## src/rtl/fft_pkg.sv

```systemverilog
// fft_pkg: shared definitions for the SDF FFT output path.
//   LOG2N_DEF  default log2 of the transform size
//   BITREV_W   width handled by bitrev(); callers shift the result down
//              to reverse only their low LOG2N bits
//   bitrev()   full-width bit reversal
//   wr_state_t writer state (WRITE, DROP)
//   rd_state_t reader state (IDLE, READ)
package fft_pkg;

  localparam int LOG2N_DEF  = 5;
  localparam int DATA_W_DEF = 16;
  localparam int BITREV_W   = 16;

  typedef enum logic {
    WRITE = 1'b0,
    DROP  = 1'b1
  } wr_state_t;

  typedef enum logic {
    IDLE = 1'b0,
    READ = 1'b1
  } rd_state_t;

  function automatic logic [BITREV_W-1:0] bitrev(input logic [BITREV_W-1:0] k);
    logic [BITREV_W-1:0] r;
    for (int i = 0; i < BITREV_W; i++) begin
      r[i] = k[BITREV_W-1-i];
    end
    return r;
  endfunction

endpackage

```

## src/rtl/fft_reorder_out_if.sv

```systemverilog
// fft_reorder_out_if: natural-order output stream of the FFT reorder buffer.
//   valid_o     sample valid (driven by master)
//   ready_i     downstream accepts (driven by slave)
//   data_out_r  signed real part
//   data_out_i  signed imaginary part
//   index_o     bin number of the presented sample
interface fft_reorder_out_if #(
  parameter int LOG2N  = 5,
  parameter int DATA_W = 16
);
  logic                     valid_o;
  logic                     ready_i;
  logic signed [DATA_W-1:0] data_out_r;
  logic signed [DATA_W-1:0] data_out_i;
  logic [LOG2N-1:0]         index_o;

  modport master (
    output valid_o, data_out_r, data_out_i, index_o,
    input  ready_i
  );

  modport slave (
    input  valid_o, data_out_r, data_out_i, index_o,
    output ready_i
  );
endinterface

```

## src/rtl/fft_reorder_bank.sv

```systemverilog
// fft_reorder_bank: two N-deep sample banks for the ping-pong reorder.
//   clk        clock
//   we_i       write enable
//   wr_bank_i  bank selected for write
//   wr_addr_i  write address
//   wr_data_i  packed {real, imag} write data
//   rd_bank_i  bank selected for read
//   rd_addr_i  read address
//   rd_data_o  packed {real, imag}, combinational read
// Contents are not reset: stale data is never exposed because the full
// flags in the parent gate every read.
module fft_reorder_bank #(
  parameter int LOG2N = 5,
  parameter int W     = 32
) (
  input  logic             clk,
  input  logic             we_i,
  input  logic             wr_bank_i,
  input  logic [LOG2N-1:0] wr_addr_i,
  input  logic [W-1:0]     wr_data_i,
  input  logic             rd_bank_i,
  input  logic [LOG2N-1:0] rd_addr_i,
  output logic [W-1:0]     rd_data_o
);

  localparam int N = 1 << LOG2N;

  logic [W-1:0] mem_q [2][N];

  always_ff @(posedge clk) begin
    if (we_i) begin
      mem_q[wr_bank_i][wr_addr_i] <= wr_data_i;
    end
  end

  assign rd_data_o = mem_q[rd_bank_i][rd_addr_i];

endmodule

```

## src/rtl/fft_reorder_out.sv

```systemverilog
// fft_reorder_out: output reorder buffer after the last SDF butterfly.
// Takes bit-reversed samples at up to one per cycle (no stall) and releases
// frames in natural bin order over a valid/ready stream via two banks.
//   clk        clock, rising edge
//   rst        asynchronous reset, active low
//   valid_i    input sample present
//   data_in_r  signed input real part
//   data_in_i  signed input imaginary part
//   out_if     master side of the natural-order output stream
//   overflow_o sticky frame-drop flag
// Build option FFT_REORDER_OVF_EN: when defined, overflow_o is a sticky flag
// set at a dropped frame start; otherwise it is tied to 0. Dropping itself
// behaves the same either way.
//
// Writer states:
//   WRITE | current frame is being stored into wr_bank
//   DROP  | current frame arrived while wr_bank was still full; discarded
// Reader states:
//   IDLE  | waiting for full[rd_bank]
//   READ  | streaming rd_bank out, one bin per advance
module fft_reorder_out
  import fft_pkg::*;
#(
  parameter int LOG2N  = LOG2N_DEF,
  parameter int DATA_W = DATA_W_DEF
) (
  input  logic                     clk,
  input  logic                     rst,
  input  logic                     valid_i,
  input  logic signed [DATA_W-1:0] data_in_r,
  input  logic signed [DATA_W-1:0] data_in_i,
  fft_reorder_out_if.master        out_if,
  output logic                     overflow_o
);

  localparam logic [LOG2N-1:0] LAST = '1;

  logic [LOG2N-1:0]         wr_cnt_q, wr_cnt_d;
  wr_state_t                wr_state_q, wr_state_d;
  logic                     wr_bank_q, wr_bank_d;
  logic [1:0]               full_q, full_d;
  rd_state_t                rd_state_q, rd_state_d;
  logic                     rd_bank_q, rd_bank_d;
  logic [LOG2N-1:0]         rd_cnt_q, rd_cnt_d;
  logic                     valid_q, valid_d;
  logic signed [DATA_W-1:0] data_r_q, data_r_d;
  logic signed [DATA_W-1:0] data_i_q, data_i_d;
  logic [LOG2N-1:0]         index_q, index_d;

  logic                     frame_start;
  logic                     advance;
  logic                     release_rd;
  logic                     drop_start;
  logic                     we;
  logic [LOG2N-1:0]         wr_addr;
  logic [2*DATA_W-1:0]      rd_data;

  assign frame_start = valid_i && (wr_cnt_q == '0);
  assign advance     = (rd_state_q == READ) && (!valid_q || out_if.ready_i);
  assign release_rd  = advance && (rd_cnt_q == LAST);
  // A bank being emptied on this very edge is free for the new frame.
  assign drop_start  = frame_start && full_q[wr_bank_q] &&
                       !(release_rd && (rd_bank_q == wr_bank_q));
  assign we          = valid_i && (frame_start ? !drop_start : (wr_state_q == WRITE));
  // Reverse the full-width word, then keep the reversed low LOG2N bits.
  assign wr_addr     = LOG2N'(bitrev(BITREV_W'(wr_cnt_q)) >> (BITREV_W - LOG2N));

  fft_reorder_bank #(
    .LOG2N (LOG2N),
    .W     (2*DATA_W)
  ) u_bank (
    .clk       (clk),
    .we_i      (we),
    .wr_bank_i (wr_bank_q),
    .wr_addr_i (wr_addr),
    .wr_data_i ({data_in_r, data_in_i}),
    .rd_bank_i (rd_bank_q),
    .rd_addr_i (rd_cnt_q),
    .rd_data_o (rd_data)
  );

  always_comb begin
    wr_cnt_d   = wr_cnt_q;
    wr_state_d = wr_state_q;
    wr_bank_d  = wr_bank_q;
    if (valid_i) begin
      wr_cnt_d = wr_cnt_q + 1'b1;
      if (frame_start) begin
        wr_state_d = drop_start ? DROP : WRITE;
      end
      if (we && (wr_cnt_q == LAST)) begin
        wr_bank_d = ~wr_bank_q;
      end
    end
  end

  always_comb begin
    full_d = full_q;
    if (release_rd) begin
      full_d[rd_bank_q] = 1'b0;
    end
    if (we && (wr_cnt_q == LAST)) begin
      full_d[wr_bank_q] = 1'b1;
    end
  end

  always_comb begin
    rd_state_d = rd_state_q;
    rd_bank_d  = rd_bank_q;
    rd_cnt_d   = rd_cnt_q;
    valid_d    = valid_q;
    data_r_d   = data_r_q;
    data_i_d   = data_i_q;
    index_d    = index_q;
    case (rd_state_q)
      IDLE: begin
        if (out_if.ready_i) begin
          valid_d = 1'b0;
        end
        if (full_q[rd_bank_q]) begin
          rd_state_d = READ;
        end
      end
      default: begin
        if (advance) begin
          data_r_d = rd_data[2*DATA_W-1:DATA_W];
          data_i_d = rd_data[DATA_W-1:0];
          index_d  = rd_cnt_q;
          valid_d  = 1'b1;
          rd_cnt_d = rd_cnt_q + 1'b1;
          if (rd_cnt_q == LAST) begin
            rd_bank_d = ~rd_bank_q;
            // Back-to-back frames continue without an idle bubble.
            if (!full_q[~rd_bank_q]) begin
              rd_state_d = IDLE;
            end
          end
        end
      end
    endcase
  end

  always_ff @(posedge clk or negedge rst) begin
    if (!rst) begin
      wr_cnt_q   <= '0;
      wr_state_q <= WRITE;
      wr_bank_q  <= 1'b0;
      full_q     <= '0;
      rd_state_q <= IDLE;
      rd_bank_q  <= 1'b0;
      rd_cnt_q   <= '0;
      valid_q    <= 1'b0;
      data_r_q   <= '0;
      data_i_q   <= '0;
      index_q    <= '0;
    end else begin
      wr_cnt_q   <= wr_cnt_d;
      wr_state_q <= wr_state_d;
      wr_bank_q  <= wr_bank_d;
      full_q     <= full_d;
      rd_state_q <= rd_state_d;
      rd_bank_q  <= rd_bank_d;
      rd_cnt_q   <= rd_cnt_d;
      valid_q    <= valid_d;
      data_r_q   <= data_r_d;
      data_i_q   <= data_i_d;
      index_q    <= index_d;
    end
  end

  assign out_if.valid_o    = valid_q;
  assign out_if.data_out_r = data_r_q;
  assign out_if.data_out_i = data_i_q;
  assign out_if.index_o    = index_q;

`ifdef FFT_REORDER_OVF_EN
  logic ovf_q, ovf_d;

  assign ovf_d = ovf_q || drop_start;

  always_ff @(posedge clk or negedge rst) begin
    if (!rst) begin
      ovf_q <= 1'b0;
    end else begin
      ovf_q <= ovf_d;
    end
  end

  assign overflow_o = ovf_q;
`else
  assign overflow_o = 1'b0;
`endif

endmodule

```

## src/flat_wrapper.sv

```systemverilog
// flat-port wrapper written by rule: the top's interface ports become plain ports
module fft_reorder_out_flat import fft_pkg::*;
#(
  parameter int LOG2N  = LOG2N_DEF,
  parameter int DATA_W = DATA_W_DEF
)
  (clk, rst, valid_i, data_in_r, data_in_i, overflow_o, out_if_valid_o, out_if_data_out_r, out_if_data_out_i, out_if_index_o, out_if_ready_i);
  fft_reorder_out_if #(.LOG2N(LOG2N), .DATA_W(DATA_W)) out_if_i ();
  input  logic clk;
  input  logic rst;
  input  logic valid_i;
  input  logic signed [DATA_W-1:0] data_in_r;
  input  logic signed [DATA_W-1:0] data_in_i;
  output logic overflow_o;
  output wire logic [$bits(out_if_i.valid_o)-1:0] out_if_valid_o;
  output wire logic [$bits(out_if_i.data_out_r)-1:0] out_if_data_out_r;
  output wire logic [$bits(out_if_i.data_out_i)-1:0] out_if_data_out_i;
  output wire logic [$bits(out_if_i.index_o)-1:0] out_if_index_o;
  input wire logic [$bits(out_if_i.ready_i)-1:0] out_if_ready_i;
  assign out_if_valid_o = out_if_i.valid_o;
  assign out_if_data_out_r = out_if_i.data_out_r;
  assign out_if_data_out_i = out_if_i.data_out_i;
  assign out_if_index_o = out_if_i.index_o;
  assign out_if_i.ready_i = out_if_ready_i;
  fft_reorder_out #(.LOG2N(LOG2N), .DATA_W(DATA_W)) u_core (.clk(clk), .rst(rst), .valid_i(valid_i), .data_in_r(data_in_r), .data_in_i(data_in_i), .out_if(out_if_i), .overflow_o(overflow_o));
endmodule
```

## config.mk

```make
export PLATFORM = asap7
export DESIGN_NAME = fft_reorder_out_flat
export DESIGN_NICKNAME = d
export VERILOG_FILES = /design/src/rtl/fft_pkg.sv /design/src/rtl/fft_reorder_out_if.sv /design/src/rtl/fft_reorder_bank.sv /design/src/rtl/fft_reorder_out.sv /design/src/flat_wrapper.sv
export SDC_FILE = /design/constraint.sdc
export NUM_CORES = 2
export LEC_CHECK = 0
export BUFFER_PORTS_ARGS = -buffer_cell BUFx3_ASAP7_75t_R
export CAP_MARGIN = 25
export CORE_UTILIZATION = 45
export CORNER = BC
export CTS_CLUSTER_DIAMETER = 20
export DETAILED_ROUTE_END_ITERATION = 16
export SKIP_LAST_GASP = 1
export SLEW_MARGIN = 0
export SYNTH_ARGS = -nofsm -noshare
export SYNTH_HDL_FRONTEND = slang
export SYNTH_SLANG_ARGS = --single-unit
```

## constraint.sdc

```tcl
# times in ps, capacitances in fF
create_clock -name clk -period 250 [get_ports clk]
set_clock_uncertainty 5 [all_clocks]
set_input_delay 12.5 -clock clk [delete_from_list [all_inputs] [get_ports clk]]
set_output_delay 12.5 -clock clk [all_outputs]
set_load 2 [all_outputs]
```

**Word level (Yosys, flattened, before mapping)**

Memories as Yosys holds them, arrays and structs flattened.
Index checks and enable logic that the tools add are counted.

- Register bits: 54
- RAM bits: 2,048
- Output and inout port bits: 39
- Logic and storage cells: 85
- Memories kept: 1

Memories:

| name | depth | width | rd ports | clocked after memory_dff | wr ports | RTL line | source |
|---|---|---|---|---|---|---|---|
| u_core.u_bank.mem_q | 2 | 1,024 | 1 | 0 | 1 | fft_reorder_bank.sv:28 | `logic [W-1:0] mem_q [2][N];` |

- Add/subtract/negate cells: 2
- $lt $le $gt $ge: 8
- Equal/unequal tests: 4
- Mux-type cells: 29
- Bitwise operators: 8
- Reduce and logical (&&, ||, !) cells: 22

Operator list:

| cell | count |
|---|---|
| $mux W1024 | 1 |
| $bmux W32 S5 | 1 |
| $demux W32 S5 | 1 |
| $mux W32 | 3 |
| $mux W1 | 19 |
| $ge A6 B6 Y1 const B | 2 |
| $not A5 Y6 | 2 |
| $logic_and A1 B1 Y1 | 11 |
| $add A5 B1 Y5 const B | 2 |
| $eq A5 B5 Y1 const B | 2 |
| $reduce_and A2 Y1 | 4 |
| $lt A1 B2 Y1 const B | 3 |
| $lt A6 B1 Y1 const B | 1 |
| $logic_not A5 Y1 | 1 |
| $mux W2 | 2 |
| $logic_not A1 Y1 | 3 |
| $not A1 Y1 | 3 |
| $reduce_and A3 Y1 | 1 |
| $and A2 B2 Y2 | 1 |
| $demux W1 S1 | 2 |
| $ge A1 B1 Y1 const B | 2 |
| $ne A2 B2 Y1 const B | 1 |
| $not A2 Y2 | 1 |
| $or A2 B2 Y2 | 1 |
| 3 further kinds | 3 |

**Depth between registers and ports, before layout**

- Word-level depth: 12
- Depth in mapped cells: 10

**Modules after synthesis**

Synthesis repeated with hierarchy kept, for this count alone.

- Cells, all modules: 11,022
- Area, all modules: 1,393.994 µm²

By module, submodules not included:

| module | instances | cells an instance | area an instance (µm²) | sequential area each (µm²) |
|---|---|---|---|---|
| fft_reorder_bank | 1 | 10,778 | 1,357.558 | 597.197 |
| fft_reorder_out | 1 | 244 | 36.435 | 20.470 |

**Worst setup path after synthesis**

Ideal clock, no wire load.

- Kind: register to register
- From: register u_core.rd_state_q
- To: memory u_core.u_bank.mem_q[1][826] (netlist bit)
- Library setup time: 15.1 ps
- Arrival time: 269.5 ps
- Data required time: 229.9 ps
- Path slack: -39.6 ps
- Stages on the path, launching flop included: 11
- Buffers on the path: 4
- Clock period less this slack: 289.6 ps
- Cells stage by stage: DFFASRHQNx1 > BUFx3 > INVx1 > AND5x2 > AOI221x1 > BUFx3 > OR4x1 > BUFx3 > BUFx4f > NAND2x1 > OA21x2

- Longest elaborated chain between the ends: 10

RTL lines:

| what | RTL line | source |
|---|---|---|
| from (decl) | fft_reorder_out.sv:42 | `rd_state_t rd_state_q, rd_state_d;` |
| from (signal assigned) | fft_reorder_out.sv:161 | `rd_state_q <= rd_state_d;` |
| $logic_and A1 B1 Y1 | fft_reorder_out.sv:59 | `assign advance = (rd_state_q == READ) && (!valid_q \|\| out_if.ready_i);` |
| $logic_and A1 B1 Y1 | fft_reorder_out.sv:60 | `assign release_rd = advance && (rd_cnt_q == LAST);` |
| $logic_and A1 B1 Y1 | fft_reorder_out.sv:63 | `!(release_rd && (rd_bank_q == wr_bank_q));` |
| $logic_not A1 Y1 | fft_reorder_out.sv:63 |  |
| $logic_and A1 B1 Y1 | fft_reorder_out.sv:62 | `assign drop_start = frame_start && full_q[wr_bank_q] &&` |
| $logic_not A1 Y1 | fft_reorder_out.sv:64 | `assign we = valid_i && (frame_start ? !drop_start : (wr_state_q == WRITE));` |
| $mux W1 | fft_reorder_out.sv:64 |  |
| $logic_and A1 B1 Y1 | fft_reorder_out.sv:64 |  |
| $mux W1 | fft_reorder_bank.sv:31 | `if (we_i) begin` |
| $mux W1024 (implied by the code) | fft_reorder_bank.sv:32 | `mem_q[wr_bank_i][wr_addr_i] <= wr_data_i;` |
| to (decl) | fft_reorder_bank.sv:28 |  |

No other way between the ends.

**Worst setup path in the final report**

- From: register u_core.rd_bank_q
- To: register u_core.data_r_q[2] (netlist: u_core.out_if.data_out_r[2])

- Longest elaborated chain between the ends: 4

RTL lines:

| what | RTL line | source |
|---|---|---|
| from (decl) | fft_reorder_out.sv:43 | `logic rd_bank_q, rd_bank_d;` |
| from (signal assigned) | fft_reorder_out.sv:162 | `rd_bank_q <= rd_bank_d;` |
| $mem_v2 Z2 W1024 | - |  |
| $bmux W32 S5 | fft_reorder_bank.sv:36 | `assign rd_data_o = mem_q[rd_bank_i][rd_addr_i];` |
| $mux W32 (implied by the code) (2 in a row) | fft_reorder_bank.sv:36 |  |
| to (signal assigned) | fft_reorder_out.sv:165 | `data_r_q <= data_r_d;` |
| to (decl) | fft_reorder_out.sv:46 | `logic signed [DATA_W-1:0] data_r_q, data_r_d;` |

No other way between the ends. The select of a mux whose other input is x is not followed.
A chain may end at the register's enable or synchronous reset.

==> summary.md <==
| Metric | Value |
|---|---|
| Placed Area | `0.00151 mm^2` |
| Total Routed Length | `40,300 um` |
| RD Place Congestion | `0.608` |
| Routed vias/inst | `~8.4` |
| Final hold viol count | `0` |
| RSZ-0062 raised after global routing | `true` |
| Worst path max stage delay | `53 ps` |
| Setup crit end kind | `flop` |
| Die area | `approximately 0.0035 mm^2` |
| Most common library cell in the layout ignoring fill and taps | `NAND2x1` |
| Crit path cell chain | `BUFx6f, BUFx12f, BUFx3, AND2x2, AO21x1, OA221x2, AO32x1, OAI21x1, AO221x1` |
| Critical setup path kind | `reg -> reg` |
| Worst-path clk slew | `17 ps` |
| Final period util | `122%` |
| Row count | `210` |
| R2R Setup Slk | `-55 ps` |
| Clk sinks | `2,102` |
| First-pass DRT Iterations | `7` |
| Sequential share of power | `36.6%` |
| Setup violations, final | `between 2,000 and 2,500` |
| Net switching power | `18,500 uW` |
| First-pass GRT wire length | `56,600 um` |
| Initial core utilization | `45.1%` |
| WHS | `between 20 and 25 ps` |
| DRT antenna net count | `0` |
| GRT Util Overall | `a little over an eighth` |
| Post-route cell area | `0.00162 mm^2` |
| Top-Level Pins | `75` |
| Fin nets | `11,600` |
| Setup ws final | `-54.6 ps` |
| Setup crit start kind | `flop` |
| Min-Delay Path Depth | `6` |
| Max Freq | `3.28 GHz` |
| Max-Cap Viols | `0` |
| Critical Path RT | `approximately 330 ps` |
| Pwr Density | `34,200 mW/mm^2` |
| Core area | `0.00322 mm^2` |
| Vias in the first global route | `88,600` |
| Synth warn | `1` |
| Min-Delay Path Class | `in -> reg` |
| Drt drc | `0` |
| Pint | `37,000 uW` |
| Via count | `104,000` |
| Mean Syn Cell Area | `roughly 0.13 um^2` |
| Later-pin clock latency in the skew report | `about 100 ps` |
| Synth Register Bits | `2,102` |
| Total inserted antenna cells | `0` |
| Post-Syn Instances | `between 10,000 and 15,000` |
| Comb power frac | `42.0%` |
| Buffer levels on the longest clock path | `4` |
| DRT iter0 DRCs | `2,131` |
| Cts bufs inserted | `115` |
| Maximum fanout along the worst path | `11` |
| Switching Share | `33.4%` |
| Main flop type after synthesis | `DFFHQNx1` |
| P&R area growth vs syn | `11.8%` |
| Grt total ovfl | `0` |
| CTS tree | `built` |
| Max-slew violation count | `0` |
| Cell area after synthesis | `0.00145 mm^2` |
| Post-layout minimum cycle time | `approximately 300 ps` |
| WL per Instance | `3.27 um` |
| Commonest non-fill, non-tap cells in the layout | `NAND2x1 (2,409), DFFHQNx1 (2,048), OA21x2 (1,316), OAI21x1 (840), INVx1 (830)` |
| H-tree levels | `3` |
| WP data arrival | `381 ps` |
| I/O Buffers | `73` |
| Yosys cell types | `37` |
| Register area share after synthesis | `42.5%` |
| Root buf cell | `BUFx16f` |
| Post-synth ARST share | `2.57%` |
| Clock power frac | `21.4%` |
| VDD IR-drop max | `13.3 mV` |
| Pin count of the biggest net entering global routing | `47` |
| HPWL Detailed | `27,200 um` |
| DIE WIDTH | `a little under 60 um` |
| Cell count of the worst reg-to-reg path | `9` |
| P_leak | `around 1.2 uW` |
| Share of layout cells above drive strength 1 | `37.5%` |
| Failing checks | `setup timing` |
| Worst slew pin tran | `approximately 240 ps` |
| Rel. slew slack | `roughly a quarter` |
| Status | `finished, violations left` |
| Die Y | `58.8 um` |
| CP max-delay cell | `DFFASRHQNx1` |
[routing by layer]
metal | GRT usage [%] | vias up | routed length [um]
M1 | - | 37800 | -
M2 | 32.5 | 59600 | 15500
M3 | 27.8 | 6064 | 19900
M4 | 2.73 | 430 | 4190
M5 | 1.50 | 4 | 650
M6 | 0 | 0 | 3
M7 | 0 | - | 0
[stage by stage]
stage	util, %	std cells	TNS (ps)	worst slack (ps)	power [uW]
2_1_floorplan	-	11100	-49001	-29.7	38100
3_3_place_gp	47.0	11800	-50321	-46.0	43000
3_5_place_dp	47.0	11800	-49998	-42.7	43100
4_1_cts	50.1	12200	-38586	-37.6	55000
5_1_grt	50.4	12300	-81787	-59.9	56800
6_report	50.4	12300	-66110	-54.6	55600
[worst max-delay path, delay by kind of cell, from the launching register on]
kind,cells,cell delay (ps)
AO/OA/AOI/OAI,5,121
buffers and inverters,3,67
flip-flops,1,53
AND/OR/NAND/NOR,1,17
[layout make-up]
| type | count | area [um^2] |
|---|---|---|
| clock buffers | 172 | 58.9 |
| clock inverters | 36 | 3.63 |
| fillers | 15800 | 1590 |
| inverters | 835 | 36.7 |
| multi-input cells | 7029 | 718 |
| flip-flops and latches | 2102 | 618 |
| well taps | 632 | 18.4 |
| tie cells | 55 | 2.41 |
| repair buffers | 1449 | 167 |
| repair inverters | 1 | 0.102 |
[sequential cells by signal, summed over array words and instances (netlist names)]
signal,count
u_core.wr_bank_q,1
u_core.wr_state_q,1
u_core.rd_bank_q,1
u_core.rd_cnt_q,5
u_core.out_if.data_out_i,16
u_core.rd_state_q,1
u_core.out_if.data_out_r,16
u_core.out_if.valid_o,1
u_core.full_q,2
u_core.wr_cnt_q,5
u_core.out_if.index_o,5
u_core.u_bank.mem_q,2048
[power groups by stage]
| stage | Sequential (uW) | Combinational [uW] | Clock, uW |
|---|---|---|---|
| after floorplan | 20500 | 17600 | 0 |
| after detailed placement | 20800 | 22300 | 0 |
| after global placement | 20800 | 22300 | 0 |
| after CTS | 20300 | 22700 | 11900 |
| after global routing | 20500 | 24100 | 12300 |
| final | 20300 | 23300 | 11900 |
[cell usage after synthesis, types with 33 or more instances]
| master | count | share of area (%) |
|---|---|---|
| NAND2x1 | 2537 | 15 |
| DFFHQNx1 | 2048 | 41 |
| OA21x2 | 1316 | 9.2 |
| BUFx2 | 955 | 4.8 |
| OAI21x1 | 840 | 6.7 |
| INVx1 | 835 | 2.5 |
| OA211x2 | 687 | 5.5 |
| AO21x1 | 521 | 3.1 |
| AND2x2 | 354 | 2.1 |
| AND3x1 | 152 | 0.92 |
| OR4x1 | 104 | 0.73 |
| AOI21x1 | 99 | 0.80 |
| OA221x2 | 90 | 1.4 |
| AO221x1 | 76 | 0.76 |
| BUFx3 | 76 | 0.46 |
| DFFASRHQNx1 | 54 | 1.4 |
| AO32x1 | 51 | 0.41 |
| BUFx6f | 49 | 0.49 |
| BUFx4f | 47 | 0.38 |
| NOR2x1 | 39 | 0.23 |
| OAI22x1 | 33 | 0.33 |
[cell families after synthesis]
| family | share of synthesized area, % |
|---|---|
| DFF | 42.5 |
| xor gates and xnor gates | 0.121 |
| buffers and inverters | 8.64 |
| and+or+nand+nor | 19.7 |
| other | 0.00602 |
| AOI/OAI and AO/OA | 29.0 |
[repair_timing]
| action | 4_1_cts | 5_1_grt |
|---|---|---|
| gates cloned | 30 | 21 |
| hold buffers | 191 | 0 |
| setup buffers | 61 | 48 |
| endpoints found under the hold margin | 2132 | 0 |
| pin swaps | 20 | 45 |
| gates resized for setup | 230 | 105 |
| setup endpoints to repair | 2081 | 2082 |
[final timing paths]
check,startpoint,endpoint
worst max-delay path,u_core.rd_bank_q,u_core.out_if.data_out_r[2]
worst min-delay path,data_in_i[4],u_core.u_bank.mem_q[0][68]
worst max register to register,u_core.rd_bank_q,u_core.out_if.data_out_r[2]
worst min register to register,u_core.u_bank.mem_q[0][386],u_core.u_bank.mem_q[0][386]
max in group asynchronous,rst,u_core.out_if.data_out_r[2]
min in group asynchronous,rst,u_core.out_if.data_out_i[1]
(Power assumes the default switching activity.)
